===== src/rtl/elevator_car_controller_if.sv =====
// Call-in / status-out bundle between the hall-call decoder side and the car controller.
// The controller uses the slave view; the call source and the observers use the master view.
interface elevator_car_controller_if;
  logic [1:0] up_or_down;
  logic [1:0] call_floor;
  logic [1:0] current_floor;
  logic       motor_up;
  logic       motor_down;
  logic       door_open;
  logic [3:0] pending;
  logic       busy;

  modport master (
    output up_or_down, call_floor,
    input  current_floor, motor_up, motor_down, door_open, pending, busy
  );

  modport slave (
    input  up_or_down, call_floor,
    output current_floor, motor_up, motor_down, door_open, pending, busy
  );
endinterface


===== src/rtl/elevator_car_controller.sv =====
// Four-floor collective-sweep car controller: latches hall calls, times floor-to-floor
// travel and door dwell, and drives motor, door and floor-display outputs.
module elevator_car_controller #(
  parameter int TRAVEL_CYCLES = 50_000_000,
  parameter int DOOR_CYCLES   = 100_000_000,
  parameter int CNT_W         = 27
) (
  input  logic                      clk,
  input  logic                      rst_n,
  elevator_car_controller_if.slave  ctrl
);

  typedef enum logic [1:0] {
    ST_IDLE        = 2'd0,
    ST_MOVING_UP   = 2'd1,
    ST_MOVING_DOWN = 2'd2,
    ST_DOOR_OPEN   = 2'd3
  } state_t;

  localparam logic DIR_UP   = 1'b0;
  localparam logic DIR_DOWN = 1'b1;

  localparam logic [CNT_W-1:0] TRAVEL_LOAD = CNT_W'(TRAVEL_CYCLES - 1);
  localparam logic [CNT_W-1:0] DOOR_LOAD   = CNT_W'(DOOR_CYCLES - 1);

  state_t           r_state;
  logic [1:0]       r_floor;
  logic [3:0]       r_pending;
  logic [CNT_W-1:0] r_timer;
  logic             r_last_dir;

  state_t           w_state_next;
  logic [1:0]       w_floor_next;
  logic [3:0]       w_pending_next;
  logic [CNT_W-1:0] w_timer_next;
  logic             w_last_dir_next;

  logic             w_valid;
  logic             w_same_floor_call;
  logic             w_latch;
  logic [3:0]       w_call_oh;
  logic [3:0]       w_above_mask;
  logic [3:0]       w_below_mask;
  logic             w_above;
  logic             w_below;
  logic             w_go_up;
  logic             w_go_down;
  logic [1:0]       w_step_floor;
  logic [3:0]       w_step_oh;
  logic [3:0]       w_clear_oh;
  logic             w_at_rest;

  // 10 is a reserved decoder code and never counts as a call.
  assign w_valid = (ctrl.up_or_down == 2'b01) || (ctrl.up_or_down == 2'b11);

  genvar gi;
  generate
    for (gi = 0; gi < 4; gi++) begin : g_floor_masks
      assign w_call_oh[gi]    = (ctrl.call_floor == 2'(gi));
      assign w_above_mask[gi] = (r_floor < 2'(gi));
      assign w_below_mask[gi] = (r_floor > 2'(gi));
      assign w_step_oh[gi]    = (w_step_floor == 2'(gi));
    end
  endgenerate

  assign w_above = |(r_pending & w_above_mask);
  assign w_below = |(r_pending & w_below_mask);

  // Keep sweeping the same way while work remains there; otherwise reverse.
  assign w_go_up   = (r_last_dir == DIR_UP)   ? w_above : (w_above && !w_below);
  assign w_go_down = (r_last_dir == DIR_DOWN) ? w_below : (w_below && !w_above);

  assign w_at_rest         = (r_state == ST_IDLE) || (r_state == ST_DOOR_OPEN);
  assign w_same_floor_call = w_valid && (ctrl.call_floor == r_floor);
  assign w_latch           = w_valid && !(w_at_rest && (ctrl.call_floor == r_floor));

  assign w_step_floor = (r_state == ST_MOVING_UP) ? (r_floor + 2'd1) : (r_floor - 2'd1);

  always_comb begin
    w_state_next    = r_state;
    w_floor_next    = r_floor;
    w_timer_next    = r_timer;
    w_last_dir_next = r_last_dir;
    w_clear_oh      = 4'b0000;

    unique case (r_state)
      ST_IDLE: begin
        if (w_same_floor_call) begin
          w_state_next = ST_DOOR_OPEN;
          w_timer_next = DOOR_LOAD;
        end else if (w_go_up) begin
          w_state_next    = ST_MOVING_UP;
          w_timer_next    = TRAVEL_LOAD;
          w_last_dir_next = DIR_UP;
        end else if (w_go_down) begin
          w_state_next    = ST_MOVING_DOWN;
          w_timer_next    = TRAVEL_LOAD;
          w_last_dir_next = DIR_DOWN;
        end
      end

      ST_MOVING_UP, ST_MOVING_DOWN: begin
        if (r_timer == '0) begin
          w_floor_next = w_step_floor;
          if (|(r_pending & w_step_oh)) begin
            w_clear_oh   = w_step_oh;
            w_state_next = ST_DOOR_OPEN;
            w_timer_next = DOOR_LOAD;
          end else begin
            w_timer_next = TRAVEL_LOAD;
          end
        end else begin
          w_timer_next = r_timer - CNT_W'(1);
        end
      end

      ST_DOOR_OPEN: begin
        // A same-floor call holds the door by restarting the dwell.
        if (w_same_floor_call) begin
          w_timer_next = DOOR_LOAD;
        end else if (r_timer == '0) begin
          if (w_go_up) begin
            w_state_next    = ST_MOVING_UP;
            w_timer_next    = TRAVEL_LOAD;
            w_last_dir_next = DIR_UP;
          end else if (w_go_down) begin
            w_state_next    = ST_MOVING_DOWN;
            w_timer_next    = TRAVEL_LOAD;
            w_last_dir_next = DIR_DOWN;
          end else begin
            w_state_next = ST_IDLE;
            w_timer_next = '0;
          end
        end else begin
          w_timer_next = r_timer - CNT_W'(1);
        end
      end

      default: begin
        w_state_next = ST_IDLE;
        w_timer_next = '0;
      end
    endcase
  end

  // Clearing the arrival floor wins over a call for it in the same cycle.
  assign w_pending_next = (r_pending | (w_latch ? w_call_oh : 4'b0000)) & ~w_clear_oh;

  always_ff @(posedge clk or negedge rst_n) begin
    if (!rst_n) begin
      r_state    <= ST_IDLE;
      r_floor    <= 2'd0;
      r_pending  <= 4'b0000;
      r_timer    <= '0;
      r_last_dir <= DIR_UP;
    end else begin
      r_state    <= w_state_next;
      r_floor    <= w_floor_next;
      r_pending  <= w_pending_next;
      r_timer    <= w_timer_next;
      r_last_dir <= w_last_dir_next;
    end
  end

  assign ctrl.current_floor = r_floor;
  assign ctrl.motor_up      = (r_state == ST_MOVING_UP);
  assign ctrl.motor_down    = (r_state == ST_MOVING_DOWN);
  assign ctrl.door_open     = (r_state == ST_DOOR_OPEN);
  assign ctrl.pending       = r_pending;
  assign ctrl.busy          = (r_state != ST_IDLE);

endmodule


===== src/flat_wrapper.sv =====
// flat-port wrapper written by rule: the top's interface ports become plain ports
module elevator_car_controller_flat 
#(
  parameter int TRAVEL_CYCLES = 50_000_000,
  parameter int DOOR_CYCLES   = 100_000_000,
  parameter int CNT_W         = 27
)
  (clk, rst_n, ctrl_up_or_down, ctrl_call_floor, ctrl_current_floor, ctrl_motor_up, ctrl_motor_down, ctrl_door_open, ctrl_pending, ctrl_busy);
  elevator_car_controller_if ctrl_i ();
  input  logic clk;
  input  logic rst_n;
  input wire logic [$bits(ctrl_i.up_or_down)-1:0] ctrl_up_or_down;
  input wire logic [$bits(ctrl_i.call_floor)-1:0] ctrl_call_floor;
  output wire logic [$bits(ctrl_i.current_floor)-1:0] ctrl_current_floor;
  output wire logic [$bits(ctrl_i.motor_up)-1:0] ctrl_motor_up;
  output wire logic [$bits(ctrl_i.motor_down)-1:0] ctrl_motor_down;
  output wire logic [$bits(ctrl_i.door_open)-1:0] ctrl_door_open;
  output wire logic [$bits(ctrl_i.pending)-1:0] ctrl_pending;
  output wire logic [$bits(ctrl_i.busy)-1:0] ctrl_busy;
  assign ctrl_i.up_or_down = ctrl_up_or_down;
  assign ctrl_i.call_floor = ctrl_call_floor;
  assign ctrl_current_floor = ctrl_i.current_floor;
  assign ctrl_motor_up = ctrl_i.motor_up;
  assign ctrl_motor_down = ctrl_i.motor_down;
  assign ctrl_door_open = ctrl_i.door_open;
  assign ctrl_pending = ctrl_i.pending;
  assign ctrl_busy = ctrl_i.busy;
  elevator_car_controller #(.TRAVEL_CYCLES(TRAVEL_CYCLES), .DOOR_CYCLES(DOOR_CYCLES), .CNT_W(CNT_W)) u_core (.clk(clk), .rst_n(rst_n), .ctrl(ctrl_i));
endmodule

===== config.mk =====
export PLATFORM = asap7
export DESIGN_NAME = elevator_car_controller_flat
export DESIGN_NICKNAME = d
export VERILOG_FILES = /design/src/rtl/elevator_car_controller_if.sv /design/src/rtl/elevator_car_controller.sv /design/src/flat_wrapper.sv
export SDC_FILE = /design/constraint.sdc
export NUM_CORES = 1
export LEC_CHECK = 0
export BUFFER_PORTS_ARGS = -buffer_cell BUFx2_ASAP7_75t_R
export CORE_UTILIZATION = 31
export CORNER = WC
export CTS_CLUSTER_SIZE = 20
export DETAILED_ROUTE_END_ITERATION = 8
export SYNTH_ARGS = -nofsm -noshare
export SYNTH_HDL_FRONTEND = slang
export SYNTH_SLANG_ARGS = --single-unit

===== constraint.sdc =====
# times in ps, capacitances in fF
create_clock -name clk -period 1378 [get_ports clk]
set_input_delay 275.6 -clock clk [delete_from_list [all_inputs] [get_ports clk]]
set_output_delay 275.6 -clock clk [all_outputs]
set_load 2 [all_outputs]

# --- Word-level counts from Yosys, hierarchy flattened ---
# Cells that the tools add are included.
totals:
  register_bits: 36
  wordCells: 94
classes:
  n_lt_le_gt_ge: 6
  mux: 33
  eq_ne: 18
  n_reduce_logical: 23
  n_addsub: 3
  n_bitwise: 6
ops:
  columns: ["operator", "n"]
  rows:
  - ["2-to-1 mux 27 bit", 8]
  - ["case mux 27 bit (3 select lines)", 1]
  - ["zero test 27 bit", 1]
  - ["subtractor 27 x 1 -> 27 bit, second input constant", 1]
  - ["2-to-1 mux 26 bit", 1]
  - ["2-to-1 mux 2 bit", 10]
  - ["2-to-1 mux 4 bit", 4]
  - ["equality test 2 bit, second input constant", 7]
  - ["bitwise AND 4 bit", 3]
  - ["OR reduction 4 bit", 3]
  - ["equality test 2 x 1 -> 1 bit, second input constant", 4]
  - ["2-to-1 mux 1 bit", 7]
  - ["zero test 2 bit", 3]
  - ["!= test 2 x 1 -> 1 bit, second input constant", 3]
  - ["case mux 2 bit (3 select lines)", 1]
  - ["logical AND 1 bit", 5]
  - ["AND reduction 5 bit", 1]
  - ["bitwise AND 4 x 3 -> 4 bit", 1]
  - ["greater-than comparator 2 x 1 -> 1 bit, second input constant", 2]
  - ["< comparator 2 bit, second input constant", 2]
  - ["!= test 2 bit, second input constant", 2]
  - ["!= test 4 x 1 -> 1 bit, second input constant", 1]
  - ["NOT 4 bit", 1]
  - ["bitwise OR 4 bit", 1]
  - ["12 further kinds", 16]

# --- Depth between registers and ports, before layout ---
# Gate-level depths: netlist of the first run.
depth:
  depth_word: 11
  mapped_depth: 9
  ltp_nobuf: 7

# --- Least setup slack after synthesis of the first run ---
# Ideal clock, no wire load.
synth_timing:
  path_type: "input-to-reg"
  startpoint: "in ctrl_call_floor[1]"
  endpoint: "reg u_core.r_timer[11]"
  setup_ps: 33.8
  arrival_time_ps: 589.7
  path_buffers: 0
  path_slack_ps: 754.5
  stages: 7
  required_time_ps: 1344.2
  path_cell_list: "XOR2x2 -> AND3x2 -> NOR2x2 -> OAI21x1 -> AND5x1 -> XNOR2x2 -> AND2x2"
synth_via:
  elab_chain_cells: 4
synth_lines:
  columns: ["item", "line", "text"]
  rows:
  - ["start: declaration", "flat_wrapper.sv:13", "input wire logic [$bits(ctrl_i.call_floor)-1:0] ctrl_call_floor;"]
  - ["equality test 2 bit *", "elevator_car_controller.sv:74", "assign w_same_floor_call = w_valid && (ctrl.call_floor == r_floor);"]
  - ["logical AND 1 bit *", "elevator_car_controller.sv:74", null]
  - ["2-to-1 mux 27 bit, on equally long branches", "elevator_car_controller.sv:119, elevator_car_controller.sv:88", null]
  - ["case mux 27 bit (3 select lines)", "elevator_car_controller.sv:86", "unique case (r_state)"]
  - ["end signal: assignment", "elevator_car_controller.sv:160", "r_timer <= w_timer_next;"]
  - ["end: declaration", "elevator_car_controller.sv:29", "logic [CNT_W-1:0] r_timer;"]
# Every way passes the cells marked *; elsewhere a longest branch is shown, timed or not.
# A chain may end at the register's enable or synchronous reset.

# --- Final worst setup path of the first run ---
# Same ends and word-level chain as after synthesis.

==> out/qor.yml, run 1 <==
status: "finished clean"
yosys_warnings: 1
wl_um: 718
synthTopCellsByCount: "OA21x2, DFFASRHQNx1, INVx1"
worstMarginPinSlew_ps: 242.9
syn_to_final_growth_pct: 11.82
route.vias.total: 2673
clk_pin_slew_ps: 35
slowest_delay_ps: 85
timing.final.crit_share_pct: 49.16
switchingPower_mw: 0.01354
num_rows: 40
grt-ovfl-total: 0
layoutNonFillerInstCount: 402
ys.flop_type: "DFFASRHQNx1"
slew_viol_final: 0
numPortBuffers: 14
drt-pass1-iter-count: 3
final-seq-area_sq_um: 13.65
die_w_um: 12.96
yosysMostFrequentCell: "OA21x2"
worstSetupPathType: "in -> reg"
cts_num_sinks: 36
pwr-share-clk_pct: 34.7
setup_tns_ps: 0
ys_seq_elements: 36
wl_per_cell_um: 1.786
fmax_ghz: 1.476
avgSynthCellArea_sq_um: 0.1336
yosys-top-cells-area: "DFFASRHQNx1, OA21x2, AO21x1"
cts-root-buf: "BUFx4"
postCtsSetupRepairBufs: 0
crit_required_ps: 1430
initial_utilization_pct: 31.63
io_pins: 16
rsz0062_at_grt: "no"
vdd_drop_max_mv: 0.7536
clock_skew_ps: 5.497
setup_viol_count_final: 0
design_area_sq_um: 41.67
cts_tree: "done"
fp.coreArea_sq_um: 117.8
crit_path_end_kind: "register"
insertion_delay_ps: 81
slew_headroom_pct: 24.10
fin_crit_ps: 677.5
globalplace.congestion: 0.5504
drive_gt1_share_pct: 31.37
synthDistinctLibCells: 32
placedCellCount: 394
grt_pass1_vias: 2449
synth.top_cell.area_share_pct: 36.62
p_leak_nw: 496.8
synth.largest_area_cell: "DFFASRHQNx1"
finalNetCount: 327
mappedNetlistArea_sq_um: 37.27
crit_path_top_delay_cell: "BUFx2"
cts_made_buffers: 5
path_common_cell: "BUFx2"
hold_path_class: "reg -> reg"
fin_util_pct: 35.37
multi_input_area_sq_um: 20.86
vias_per_cell: 6.649
antennaDiodeCount: 0
postRouteAntennaNets: 0
drc: 0
crit_arrival_ps: 730
die_h_um: 12.96
path_max_fanout: 25
dp_hpwl_um: 512.1
clk_path_buf_depth: 2
fp.dieArea_sq_um: 168.1
pwr-share-seq_pct: 49.7
p_int_mw: 0.03254
grt_pass1_wl_um: 1173
cts-hold-fix-buffers: 0
async_reset_ff_share_pct: 100.0
drt_iter0_drc: 41
pre_cts_slack_ps: 611.5
yosysSeqAreaShare_pct: 36.62
syn_inst: 279
dpl_cell_area_sq_um: 40.82
powerDensity_nw_per_um2: 1118
ctsResizeCount: 0
h-tree-depth: 2
finalWorstSetupSlack_ps: 700.5
finalHoldViolations: 0
grt_max_degree: 37
fillers: 585
cp_cell_sequence: "BUFx2 > XOR2x2 > AND3x2 > NOR2x2 > OAI21x1 > BUFx2 > AND5x1 > XNOR2x2 > AND2x2"
comb_power_share_pct: 15.6
cp-start-kind: "input pin"
maxCapViolCount: 0
grt_use_total_pct: 5.313
switching_share_pct: 29.07
cells in the final DEF (no fill, tap or decap), types with 2 or more instances in the layout:
cell type,count
XOR2x2,5
BUFx2,16
AO21x1,21
INVx1,30
BUFx4,5
OA211x2,8
XNOR2x2,5
AND4x1,15
AO21x2,3
NOR2x1,8
OA21x2,38
NAND2x1,15
OR3x1,7
TIEHIx1,36
OAI21x1,6
OR4x1,3
AND2x2,11
AND5x1,7
AOI21x1,9
DFFASRHQNx1,36
OR2x2,3
OAI22x1,7
AND2x4,2
AND3x1,15
AOI22x1,3
stage by stage:
step	total power [mW]	hold WS, ps
after floorplan	0.02990	78.97
after global routing	0.04815	87.47
after CTS	0.04692	83.84
final	0.04657	83.12
after global placement	0.03083	84.05
after detailed placement	0.03102	84.48
flip-flops by register name (all words and copies together), names as in the netlist:
register,cells
u_core.r_last_dir,1
u_core.ctrl.current_floor,2
u_core.r_state,2
u_core.ctrl.pending,4
u_core.r_timer,27
power by group through the flow:
stage | Clock (mW) | Combinational (mW) | Sequential [mW]
after floorplan | 0 | 0.00650 | 0.0234
after global placement | 0 | 0.00715 | 0.0237
after detailed placement | 0 | 0.00726 | 0.0238
after CTS | 0.0165 | 0.00726 | 0.0232
after global routing | 0.0172 | 0.00770 | 0.0233
final | 0.0161 | 0.00728 | 0.0231
per-layer routing:
metal / vias to the layer above / wire length, um / track usage, %
M4: 6 / 41 / 1.531
M3: 94 / 357 / 10.71
M5: 0 / 4 / 0.6920
M6: 0 / 0 / 0
M7: - / 0 / 0
M1: 1040 / - / -
M2: 1533 / 314 / 12.94
worst max-delay path: cells and delay by family:
kind	cells	cell delay (ps)
and+or+nand+nor	4	217
buffers and inverters	2	116
xor gates and xnor gates	2	96
AOI/OAI and AO/OA	1	19
layout make-up:
class | instances | share of cell area (%)
Multi-Input combinational cell | 197 | 50.07
Sequential cell | 36 | 32.75
Tap cell | 80 | 5.598
Tie cell | 36 | 3.779
Inverter | 30 | 3.149
Timing Repair Buffer | 15 | 2.624
Clock buffer | 7 | 1.819
Clock inverter | 1 | 0.2099
path summary, 6_finish.rpt:
path                                                    from                  to  slack [ps]  cells past startpoint
worst max-delay path                      ctrl_call_floor[1]  u_core.r_timer[11]         701                      9
worst min-delay path                       u_core.r_timer[3]   u_core.r_timer[3]          83                      1
worst max register to register  u_core.ctrl.current_floor[0]   u_core.r_state[1]         754                      8
worst min register to register             u_core.r_timer[3]   u_core.r_timer[3]          83                      1
max in group asynchronous                              rst_n  u_core.r_timer[25]        1086                      1
min in group asynchronous                              rst_n   u_core.r_timer[5]         240                      1
kinds of logic (layout without fill, tap and decap cells):
family                 Yosys count  in the layout  share of synthesized area [%]
AO/OA/AOI/OAI                   97             97                          28.05
AND/OR/NAND/NOR                 90             90                          23.63
buffers and inverters           45             53                          7.277
flip-flops                      36             36                          36.62
XOR/XNOR                        10             10                          4.304
other                            1             36                         0.1174
No activity file was read; power rests on OpenSTA's default activity.
==> run 2: changes to the inputs <==
- ABC_AREA: unset -> 1
- clock period: 1378 -> 680 ps (I/O delays scaled with it)
==> run 2 against run 1 <==
  * Total power grew to 7.3 times the previous value
  * Critical path depth is 1 higher
  * First-iteration DRC count is 32% higher
  * Sequential share of layout area is 5.2 points lower
  * Largest cell class unchanged
  * Utilization is 0.66 points higher
  * Highest routed layer unchanged
  * Global-route usage is 0.20 points higher
  * Die area is 14% higher
  * Flip-flop and latch count stayed put
==> out/qor.yml, run 2 <==
slew_headroom_pct: 49.74
final-seq-area_sq_um: 13.65
maxCapViolCount: 0
cts-root-buf: "BUFx4"
top_register: "u_core.r_timer"
syn_inst: 347
route.vias.total: 2969
antennaDiodeCount: 0
fp.coreArea_sq_um: 137.3
yosys_warnings: 1
worstReg2RegEnd: "u_core.r_timer[14]"
grt_pass1_wl_um: 1370
worstMarginPinSlew_ps: 160.8
timing.final.crit_share_pct: 87.14
wl_um: 848
fmax_ghz: 1.688
r2r_cells: 10
yosysMostFrequentCell: "NAND2x1"
mostFrequentLayoutCell: "NAND2x1"
slew_viol_final: 0
crit_path_end_kind: "register"
path_common_cell: "NAND2x2"
multi_input_area_sq_um: 27.15
crit_path_top_delay_cell: "DFFASRHQNx1"
ys.flop_type: "DFFASRHQNx1"
cp-start-kind: "register"
ff2ff_setup_slack_ps: 87
postRouteAntennaNets: 0
vias_per_cell: 6.084
cts-hold-fix-buffers: 0
finalWorstSetupSlack_ps: 87.43
pre_cts_slack_ps: 85.17
path_max_fanout: 10
fp.dieArea_sq_um: 192.0
cts_tree: "done"
grt_max_degree: 24
p_leak_nw: 473.5
die_h_um: 13.86
synthTopCellsByCount: "NAND2x1, INVx1, NOR2x1"
setup_tns_ps: 0
fin_crit_ps: 592.6
drive_gt1_share_pct: 21.14
drt_iter0_drc: 54
ys_seq_elements: 36
clk_pin_slew_ps: 35
globalplace.congestion: 0.5466
finalHoldViolations: 0
ctsResizeCount: 0
postCtsSetupRepairBufs: 0
powerDensity_nw_per_um2: 6826
route.m4.wl_um: 50
drt-pass1-iter-count: 4
rr_startpoint: "u_core.r_timer[0]"
critPathTopFamily: "simple AND/OR/NAND/NOR gates"
synth.largest_area_cell: "DFFASRHQNx1"
yosys-top-cells-area: "DFFASRHQNx1, NAND2x1, NOR2x1"
placedCellCount: 480
design_area_sq_um: 49.47
grt-ovfl-total: 0
setup_viol_count_final: 0
slowest_delay_ps: 124
vdd_drop_max_mv: 2.529
rsz0062_at_grt: "no"
grt_pass1_vias: 2745
status: "finished clean"
dp_hpwl_um: 669.5
io_pins: 16
synth.top_cell.area_share_pct: 31.30
fillers: 704
final_cell_mix: "NAND2x1, INVx1, NOR2x1"
syn_to_final_growth_pct: 13.48
worst-path-stages: 10
yosysSeqAreaShare_pct: 31.30
clk_path_buf_depth: 2
whs_ps: 61.36
cp_cell_sequence: "NAND2x2 > NOR2x2 > NAND2x2 > NOR2x2 > NAND2x2 > NAND2x2 > NAND2x2 > INVx5 > OR3x1 > AOI21x1"
drc: 0
crit_arrival_ps: 642
mappedNetlistArea_sq_um: 43.59
avgSynthCellArea_sq_um: 0.1256
dr_wl_m3_um: 425
largest_reg_flops: 27
numPortBuffers: 14
fin_util_pct: 36.03
cts_made_buffers: 5
crit_required_ps: 730
synthDistinctLibCells: 30
report.power.total_mw: 0.3377
initial_utilization_pct: 31.75
cts_num_sinks: 36
wl_per_cell_um: 1.738
wl_m2_um: 365
worstSetupPathType: "reg -> reg"
dpl_cell_area_sq_um: 48.38
hold_path_class: "in -> async"
die_w_um: 13.86
layoutNonFillerInstCount: 488
insertion_delay_ps: 82
h-tree-depth: 2
grt_use_total_pct: 5.514
cp_num_buf_inv: 1
num_rows: 43
async_reset_ff_share_pct: 100.0
finalNetCount: 407
clock_skew_ps: 6.002
[run 2: cell types whose count changed after synthesis, sizes merged, moves of 9 or more]
cell / before / now
NAND2: 15 / 64
NOR2: 9 / 44
OA21: 38 / 10
AND4: 15 / 0
INV: 30 / 45
AOI21: 9 / 22
AOI22: 3 / 15
AND2: 13 / 22
AND3: 16 / 7
OAI21: 6 / 15
[run 2: cell families after synthesis]
group	Yosys count	synth area share, %
AND/OR/NAND/NOR	160	35.48
AO/OA/AOI/OAI	86	22.74
buffers and inverters	53	6.321
flip-flops	36	31.30
XOR/XNOR	11	4.047
other	1	0.1003
[run 2: worst max path at each step]
stage,startpoint,end,slack [ps]
finish,u_core.r_timer[0],u_core.r_timer[14],87
global route,u_core.r_timer[0],u_core.r_timer[14],58
CTS,u_core.r_timer[0],u_core.r_timer[14],80
detailed placement,u_core.r_timer[4],u_core.r_timer[14],85
global placement,u_core.r_timer[4],u_core.r_timer[21],92
floorplan,u_core.r_timer[0],u_core.r_timer[14],149
[run 2: power by group]
| group | internal, mW | leakage (nW) | switching, mW |
|---|---|---|---|
| combinational | 0.0788 | 369 | 0.114 |
| clock | 0.0238 | 20.0 | 0.0172 |
| sequential | 0.0737 | 84.8 | 0.0300 |
| total | 0.176 | 473 | 0.161 |
[run 2: layer usage]
layer	global-route usage [%]	part of all wire, %	up-vias
M1	-	-	1194
M2	12.92	43	1664
M3	11.50	50	99
M4	1.559	5.9	12
M5	0.7277	0.83	0
M6	0	0	0
M7	0	0	-
[run 2: final cells by class]
cell class	count	area share [%]
clock buffer	8	2.210
inverter	45	4.097
tap	86	5.069
tie	36	3.183
sequential	36	27.59
multi-input combinational	257	54.88
timing repair buffer	20	2.977
[run 2: worst reg2reg max path: cells and delay by family (launching register included)]
kind | cells | stage delay, ps
AO/OA/AOI/OAI | 1 | 18
AND/OR/NAND/NOR | 8 | 386
flip-flops | 1 | 124
buffers and inverters | 1 | 34
==> run 3: changes to the inputs <==
- BUFFER_PORTS_ARGS: -buffer_cell BUFx2_ASAP7_75t_R -> -buffer_cell BUFx4_ASAP7_75t_R
==> run 3 against run 2 <==
  * Non-clock buffer count is 2 higher
  * Flip-flop and latch count did not move
  * First-iteration DRC count decreased by 13%
  * Via count is 1.5% higher
  * Clock power shrank 17%
  * Routed wire length down 1.8%
  * Clock-buffer cell count decreased by 1
  * Highest routed layer unchanged
  * Die area stayed put
  * Utilization rose by 0.24 points
  * Final area rose by 0.68%
==> out/qor.yml, run 3 (same netlist as run 2, synthesis figures left out) <==
grt_max_degree: 37
crit_path_end_kind: "register"
cts_made_buffers: 5
num_rows: 43
drt-pass1-iter-count: 3
powerDensity_nw_per_um2: 6688
maxCapViolCount: 0
route.vias.total: 3014
drc: 0
die_h_um: 13.86
grt_pass1_vias: 2855
syn_to_final_growth_pct: 14.25
slew_viol_final: 0
cts-root-buf: "BUFx4"
drt_iter0_drc: 47
path_max_fanout: 10
setup_tns_ps: 0
slew_headroom_pct: 57.01
dpl_cell_area_sq_um: 48.95
largest_reg_flops: 27
cp_cell_sequence: "NAND2x2 > NOR2x2 > NAND2x2 > NOR2x2 > NAND2x2 > BUFx2 > NAND2x1 > INVx1 > NAND2x1 > OAI22x1"
path_common_cell: "NAND2x2"
drive_gt1_share_pct: 21.53
crit_required_ps: 728
wl_um: 833
cts-hold-fix-buffers: 0
worstMarginPinSlew_ps: 137.6
worstSetupPathType: "reg -> reg"
status: "finished clean"
clock_skew_ps: 5.149
grt_use_total_pct: 5.578
crit_path_top_delay_cell: "DFFASRHQNx1"
hold_path_class: "in -> async"
fin_crit_ps: 588.1
fp.coreArea_sq_um: 137.3
cp_num_buf_inv: 2
grt_pass1_wl_um: 1401
crit_arrival_ps: 636
design_area_sq_um: 49.81
vias_per_cell: 6.151
ctsResizeCount: 0
cts_num_sinks: 36
r2r_cells: 10
grt-ovfl-total: 0
rsz0062_at_grt: "no"
finalHoldViolations: 0
clk_path_buf_depth: 2
vdd_drop_max_mv: 2.053
worstReg2RegEnd: "u_core.r_timer[10]"
rr_startpoint: "u_core.r_timer[0]"
critPathTopFamily: "simple AND/OR/NAND/NOR gates"
timing.final.crit_share_pct: 86.49
numPortBuffers: 14
io_pins: 16
fmax_ghz: 1.700
slowest_delay_ps: 125
insertion_delay_ps: 82
cts_tree: "done"
p_leak_nw: 485.8
clk_pin_slew_ps: 35
top_register: "u_core.r_timer"
final_cell_mix: "NAND2x1, INVx1, NOR2x1"
postRouteAntennaNets: 0
initial_utilization_pct: 31.75
antennaDiodeCount: 0
die_w_um: 13.86
mostFrequentLayoutCell: "NAND2x1"
globalplace.congestion: 0.5446
cp-start-kind: "register"
wl_per_cell_um: 1.700
fp.dieArea_sq_um: 192.0
finalNetCount: 409
ff2ff_setup_slack_ps: 92
postCtsSetupRepairBufs: 0
h-tree-depth: 2
dp_hpwl_um: 657.2
setup_viol_count_final: 0
[run 3: report_power, final]
part           internal, mW  leakage, nW  switching [mW]
registers            0.0737         84.8          0.0296
clock network        0.0168         14.5          0.0172
logic                0.0816          386           0.114
[run 3: routing by layer]
metal	GRT usage, %	up-vias	wire [um]
M6	0	0	0
M4	1.477	10	52
M7	0	-	0
M2	13.51	1685	355
M5	0.8562	0	7
M1	-	1198	-
M3	11.25	121	418
[run 3: stage by stage]
step                      power (mW)  hold slack (ps)  worst slack, ps  cells  util (%)
after floorplan               0.2739            79.46            149.2    382         -
after global placement        0.2989            83.98            99.53    482     35.65
after detailed placement      0.3014            84.02            96.37    482     35.65
after CTS                     0.3357            78.40            91.95    490     36.27
after global routing          0.3504            76.41            67.01    490     36.27
final                         0.3331            78.29            91.89    490     36.27
[run 3: final cells by class]
type	instances	area [sq um]
fill	680	87.49
clock buffer	7	0.7873
clock inverter	1	0.07290
multi-input combinational	257	27.15
inverter	45	2.027
tie	36	1.575
sequential	36	13.65
tap	86	2.508
timing repair buffer	22	2.041
[run 3: how the worst max path moves through the flow]
stage	startpoint	end	depth (start not counted)	slack, ps
floorplan	u_core.r_timer[0]	u_core.r_timer[14]	10	149
global placement	u_core.r_timer[0]	u_core.r_timer[10]	10	100
detailed placement	u_core.r_timer[0]	u_core.r_timer[10]	10	96
CTS	u_core.r_timer[0]	u_core.r_timer[10]	10	92
global route	u_core.r_timer[0]	u_core.r_timer[10]	10	67
finish	u_core.r_timer[0]	u_core.r_timer[10]	10	92
[run 3: worst register-to-register path, stage delays in order (launching register included)]
cell and delay (ps):
DFFASRHQNx1 125, NAND2x2 49, NOR2x2 51, NAND2x2 55, NOR2x2 40, NAND2x2 34
BUFx2 55, NAND2x1 41, INVx1 40, NAND2x1 37, OAI22x1 29
